===== src/rtl/branch_redirect_ctrl_pkg.sv =====
// Shared types for the branch/exception redirect controller.
// Holds the FSM state, redirect source and address types used by the top and its counter.
package branch_redirect_ctrl_pkg;

    localparam int ADDR_W = 32;
    localparam int CNT_W  = 16;

    typedef logic [ADDR_W-1:0] addr_t;

    typedef enum logic [1:0] {
        IDLE,
        WAIT_DS,
        REDIRECT
    } redirect_state_t;

    typedef enum logic {
        SRC_BRANCH,
        SRC_EXC
    } redirect_src_t;

endpackage


===== src/rtl/branch_redirect_ctrl_perf_counter.sv =====
// Free-running event counter with increment enable.
// Wraps naturally at its width.
module perf_counter #(
    parameter int WIDTH = 16
) (
    input  logic             clk,
    input  logic             resetn,
    input  logic             i_inc,
    output logic [WIDTH-1:0] o_count
);

    logic [WIDTH-1:0] r_count;

    always_ff @(posedge clk or negedge resetn) begin
        if (!resetn) begin
            r_count <= '0;
        end else if (i_inc) begin
            r_count <= r_count + {{(WIDTH-1){1'b0}}, 1'b1};
        end
    end

    assign o_count = r_count;

endmodule


===== src/rtl/branch_redirect_ctrl.sv =====
// Turns a mispredicted branch (after its delay slot) or a commit-stage exception into a
// single registered redirect request to fetch, and counts completed branch redirects.
module branch_redirect_ctrl
    import branch_redirect_ctrl_pkg::*;
(
    input  logic             clk,
    input  logic             resetn,
    input  logic             bru_valid,
    input  logic             bru_fail,
    input  logic             bru_adel,
    input  addr_t            bru_recover_pc,
    input  logic             ds_issued,
    input  logic             exc_valid,
    input  addr_t            exc_pc,
    input  logic             fetch_ready,
    output logic             redirect_valid,
    output addr_t            redirect_pc,
    output logic             flush_front,
    output logic             busy,
    output logic [CNT_W-1:0] mispredict_cnt
);

    redirect_state_t r_state;
    redirect_state_t w_stateNext;
    redirect_src_t   r_src;
    redirect_src_t   w_srcNext;
    addr_t           r_target;
    addr_t           w_targetNext;

    logic            r_redirectValid;
    logic            r_flushFront;
    logic            r_busy;
    addr_t           r_redirectPc;

    logic            w_branchAccept;
    logic            w_countInc;

    assign w_branchAccept = bru_valid & bru_fail & ~bru_adel;

    // An exception arriving on the handshake cycle replaces the branch redirect, so it is not counted.
    assign w_countInc = r_redirectValid & fetch_ready & ~exc_valid & (r_src == SRC_BRANCH);

    always_comb begin
        w_stateNext  = r_state;
        w_srcNext    = r_src;
        w_targetNext = r_target;
        if (exc_valid) begin
            w_stateNext  = REDIRECT;
            w_srcNext    = SRC_EXC;
            w_targetNext = exc_pc;
        end else begin
            case (r_state)
                IDLE: begin
                    if (w_branchAccept) begin
                        w_srcNext    = SRC_BRANCH;
                        w_targetNext = bru_recover_pc;
                        w_stateNext  = ds_issued ? REDIRECT : WAIT_DS;
                    end
                end
                WAIT_DS: begin
                    if (ds_issued) begin
                        w_stateNext = REDIRECT;
                    end
                end
                REDIRECT: begin
                    if (fetch_ready) begin
                        w_stateNext = IDLE;
                    end
                end
                default: begin
                    w_stateNext = IDLE;
                end
            endcase
        end
    end

    always_ff @(posedge clk or negedge resetn) begin
        if (!resetn) begin
            r_state  <= IDLE;
            r_src    <= SRC_BRANCH;
            r_target <= '0;
        end else begin
            r_state  <= w_stateNext;
            r_src    <= w_srcNext;
            r_target <= w_targetNext;
        end
    end

    // Outputs are registered from the next state so they line up with the state register.
    always_ff @(posedge clk or negedge resetn) begin
        if (!resetn) begin
            r_redirectValid <= 1'b0;
            r_flushFront    <= 1'b0;
            r_busy          <= 1'b0;
            r_redirectPc    <= '0;
        end else begin
            r_redirectValid <= (w_stateNext == REDIRECT);
            r_flushFront    <= (w_stateNext == REDIRECT);
            r_busy          <= (w_stateNext != IDLE);
            if (w_stateNext == REDIRECT) begin
                r_redirectPc <= w_targetNext;
            end
        end
    end

    perf_counter #(
        .WIDTH (CNT_W)
    ) u_counter (
        .clk     (clk),
        .resetn  (resetn),
        .i_inc   (w_countInc),
        .o_count (mispredict_cnt)
    );

    assign redirect_valid = r_redirectValid;
    assign redirect_pc    = r_redirectPc;
    assign flush_front    = r_flushFront;
    assign busy           = r_busy;

endmodule


===== config.mk =====
export PLATFORM = ihp-sg13g2
export DESIGN_NAME = branch_redirect_ctrl
export DESIGN_NICKNAME = d
export VERILOG_FILES = /design/src/rtl/branch_redirect_ctrl_pkg.sv /design/src/rtl/branch_redirect_ctrl_perf_counter.sv /design/src/rtl/branch_redirect_ctrl.sv
export SDC_FILE = /design/constraint.sdc
export NUM_CORES = 1
export LEC_CHECK = 0
export ABC_AREA = 0
export BUFFER_PORTS_ARGS = -buffer_cell sg13g2_buf_2
export CORE_MARGIN = 22
export CORE_UTILIZATION = 52
export CTS_CLUSTER_SIZE = 5
export DETAILED_ROUTE_END_ITERATION = 7
export GPL_TIMING_DRIVEN = 0
export PLACE_DENSITY = 0.8
export SETUP_SLACK_MARGIN = 0.05
export SYNTH_ARGS = -nofsm -noshare
export SYNTH_HDL_FRONTEND = slang
export SYNTH_SLANG_ARGS = --single-unit

===== constraint.sdc =====
create_clock -name clk -period 1.6 [get_ports clk]
set_input_delay 0 -clock clk [delete_from_list [all_inputs] [get_ports clk]]
set_output_delay 0 -clock clk [all_outputs]
set_load 0.02 [all_outputs]

==> metrics.cfg <==
[status]
status=complete, but fails checks
violations_in_the_final_reports=fanout limit

[routing]
postRouteWirelength_um=19800
drt-wirelength-per-cell_um=29.6
post_drt_via_cell_ratio=6.25
number_of_drc_markers_after_the_initial_detailed_route_iteration=325
detail_route.first_pass.iterations=4
vias=4176
drc=0
detail-route-antenna-nets=0

[setup_path]
critical_path_buf_inv_count=4
largest_driver_fanout_on_the_critical_path=8
ff2ff_path_depth=7
crit_path_top_delay_cell=sg13g2_dlygate4sd3_1
rrSetupSlack_ps=120
timing.rr.start=flush_front$_DFF_PN0_
worstPathArrival_ps=1700
cp-end-kind=flip-flop
critical_path.top_delay_family=buffers and inverters
reg_to_reg_critical_path_endpoint=r_target[24]$_DFF_PN0_
cp_common_cell=sg13g2_buf_1
cp_slowest_stage_delay_ps=420
start_to_end_type_of_the_worst_setup_path=reg2reg
sequence_of_cells_on_the_critical_path=or2_1, buf_1, buf_1, buf_2, o21ai_1, nand3_1, dlygate4sd3_1
startpoint_type=flip-flop
timing.critical_path.required_ps=1820

[timing]
max_freq_ghz=0.676
final_period_minus_worst_setup_slack_ps=1480
drv_fanout=1
setup_ws_ps=120
report.final.slew_viol_count=0
final_report_hold_violation_count=0
final_hold_slack_ps=5.41
clock_skew_ps=5.34
totalNegativeSetupSlack_ps=0
slew-limit-headroom_pct=87.6
setup-violations-final=0
fin_crit_sh_pct=92.5
slew_at_the_pin_closest_to_its_max_slew_limit_ps=310
grt_setup_unrepaired=yes

[worst_hold_path]
source_of_the_worst_hold_timing_path=bru_recover_pc[13]
hold_class=in2reg
timing.hold.worst_endpoint=r_target[13]$_DFF_PN0_
worst_hold_path.num_cells=4

[global_routing]
largest_net_degree_at_the_start_of_global_routing=17
via_count_of_the_first_global_routing_pass=4351
overall_overflow_remaining_after_global_route=0
track_usage_pct=9.99
grt_first_pass_wirelength_um=30100
grt_antenna_before_repair=0

[synthesis]
syn-instance-count=408
syn-cell-area_mm2=0.00756
synth.yosys.warnings=1
post_synth_num_cell_types=24
synth_sequential_area_ratio_pct=54.4
syn-mean-instance-area_um2=18.5
synthesis.nets=480
ys_seq_elements=84

[placement]
dpl_worst_slack_ps=71.3
detailed_place_hpwl_um=14400
dpl.cell_count=574
placement.io_buffers=120
gp_congestion=0.564

[clock_network]
clk_pin_slew_worst_paths_ps=30
clk_path_buf_depth=2
numClockSinks=84
numCtsBuffers=17
cts_tree=built
clk_latency_ps=340
post_cts_setup_buffer_count=0
cts_root_buffer=sg13g2_buf_4
cts_max_level=4

[job]
drv_cap=0

[power]
clock_power_share_pct=24.6
power_switching_mw=1.10
design_power_total_mw=5.49
internal_power_mw=4.38
power_density_mw_per_mm2=522
power_frac_comb_pct=16.8
sequentialPowerShare_pct=58.5
ir_worst_vdd_mv=8.44
power.share.switching_pct=20.1
leakage_nw=318

[floorplanning]
core-area_mm2=0.0141
chipHeight_um=165
inserted_tap_cell_count=0
dieArea_mm2=0.0271
top_level_pins=123
initial_utilization_pct=53.6
die_w_um=165
std_cell_rows=31

[layout]
fraction_of_final_layout_cells_sized_beyond_drive_strength_1_pct=22.8
antenna_cells=0
num-nets-final=730
layout-area-overhead-vs-synth_pct=39.0
post_layout_nonfiller_instances=668

metal layers:
metal	global-route usage [%]	share of wire [%]	up-vias	wire, um
Metal1	-	-	2043	-
Metal3	15.4	44	168	8640
Metal5	0	0.0051	-	1
Metal2	25.2	52	1963	10300
Metal4	0.531	4.4	2	877
placed cells by master, fill, tap and decap left out, types with 11 or more instances in the layout:
master / instances
sg13g2_nor2b_1: 66
sg13g2_buf_8: 19
sg13g2_mux2_1: 32
sg13g2_nand3_1: 37
sg13g2_dlygate4sd3_1: 65
sg13g2_a22oi_1: 32
sg13g2_o21ai_1: 33
sg13g2_nand4_1: 38
sg13g2_dfrbpq_1: 83
sg13g2_xnor2_1: 11
sg13g2_inv_1: 19
sg13g2_buf_1: 75
sg13g2_buf_2: 125
through the flow:
| step | utilization, % | area, um^2 |
|---|---|---|
| final | 74.5 | 10500 |
| after global routing | 74.5 | 10500 |
| after CTS | 74.2 | 10500 |
| after detailed placement | 63.7 | 8990 |
| after global placement | 61.3 | 8650 |
| after floorplan | - | 7560 |
power by group through the flow:
| stage | Combinational (mW) | Clock (mW) | Sequential (mW) |
|---|---|---|---|
| 2_1_floorplan | 0.360 | 0 | 3.31 |
| 3_3_place_gp | 0.746 | 0 | 3.23 |
| 3_5_place_dp | 0.793 | 0 | 3.23 |
| 4_1_cts | 0.912 | 1.37 | 3.21 |
| 5_1_grt | 0.990 | 1.45 | 3.23 |
| 6_report | 0.924 | 1.35 | 3.21 |
synthesized netlist by cell type (all sizes together):
cell type,count,share of area (%)
dfrbpq,84,54
nor2b,66,7.9
buf,39,4.7
nand4,38,5.5
nand3,37,4.4
o21ai,33,4.0
a22oi,32,4.6
mux2,32,7.7
xnor2,11,2.1
inv,7,0.50
nand2,6,0.58
xor2,5,0.96
nor2,4,0.38
nor3,4,0.48
nor4,3,0.86
or2,2,0.24
and2,1,0.12
and4,1,0.19
nand2b,1,0.12
nand3b,1,0.17
or3,1,0.17
layout make-up:
type	instances	area [um^2]
inverter	7	38.1
clock buffer	17	392
clock inverter	12	65.3
timing repair buffer	231	2490
sequential	84	4120
buffer	39	352
multi-input combinational	278	3060
fill	587	3600
registers in the layout (all words and copies together), names as in the netlist:
signal / flops
r_src: 1
busy: 1
flush_front: 1
r_state: 1
u_counter.o_count: 16
redirect_pc: 32
r_target: 32
worst reg2reg max path: stages (launching register included):
cell and delay [ps]:
sg13g2_dfrbpq_2 210, sg13g2_or2_1 110, sg13g2_buf_1 130, sg13g2_buf_1 120, sg13g2_buf_2 130, sg13g2_o21ai_1 120, sg13g2_nand3_1 120, sg13g2_dlygate4sd3_1 420
worst max-delay path by stage:
stage / depth (start not counted) / from / to
2_1_floorplan: 4 / u_counter.o_count[8]$_DFFE_PN0P_ / u_counter.o_count[15]$_DFFE_PN0P_
3_3_place_gp: 1 / resetn / r_target[9]$_DFF_PN0_
3_5_place_dp: 7 / flush_front$_DFF_PN0_ / redirect_pc[12]$_DFFE_PN0P_
4_1_cts: 7 / flush_front$_DFF_PN0_ / redirect_pc[6]$_DFFE_PN0P_
5_1_grt: 7 / flush_front$_DFF_PN0_ / r_target[24]$_DFF_PN0_
6_report: 7 / flush_front$_DFF_PN0_ / r_target[24]$_DFF_PN0_
cells by family (layout without fill, tap and decap cells):
logic type	after synthesis	in the layout	share of synthesized area, %
multiplexers	32	32	7.68
flip-flops	84	84	54.4
buffers and inverters	46	306	5.16
AND/OR/NAND/NOR	165	165	21.1
AO/OA/AOI/OAI	65	65	8.55
XOR/XNOR	16	16	3.07
timing repair:
item / 4_1_cts / 5_1_grt
hold buffers: 63 / 2
hold endpoints to repair: 60 / 3
gates resized for setup: 0 / 4
endpoints found under the setup margin: 0 / 28
No activity file was read; power rests on OpenSTA's default activity.
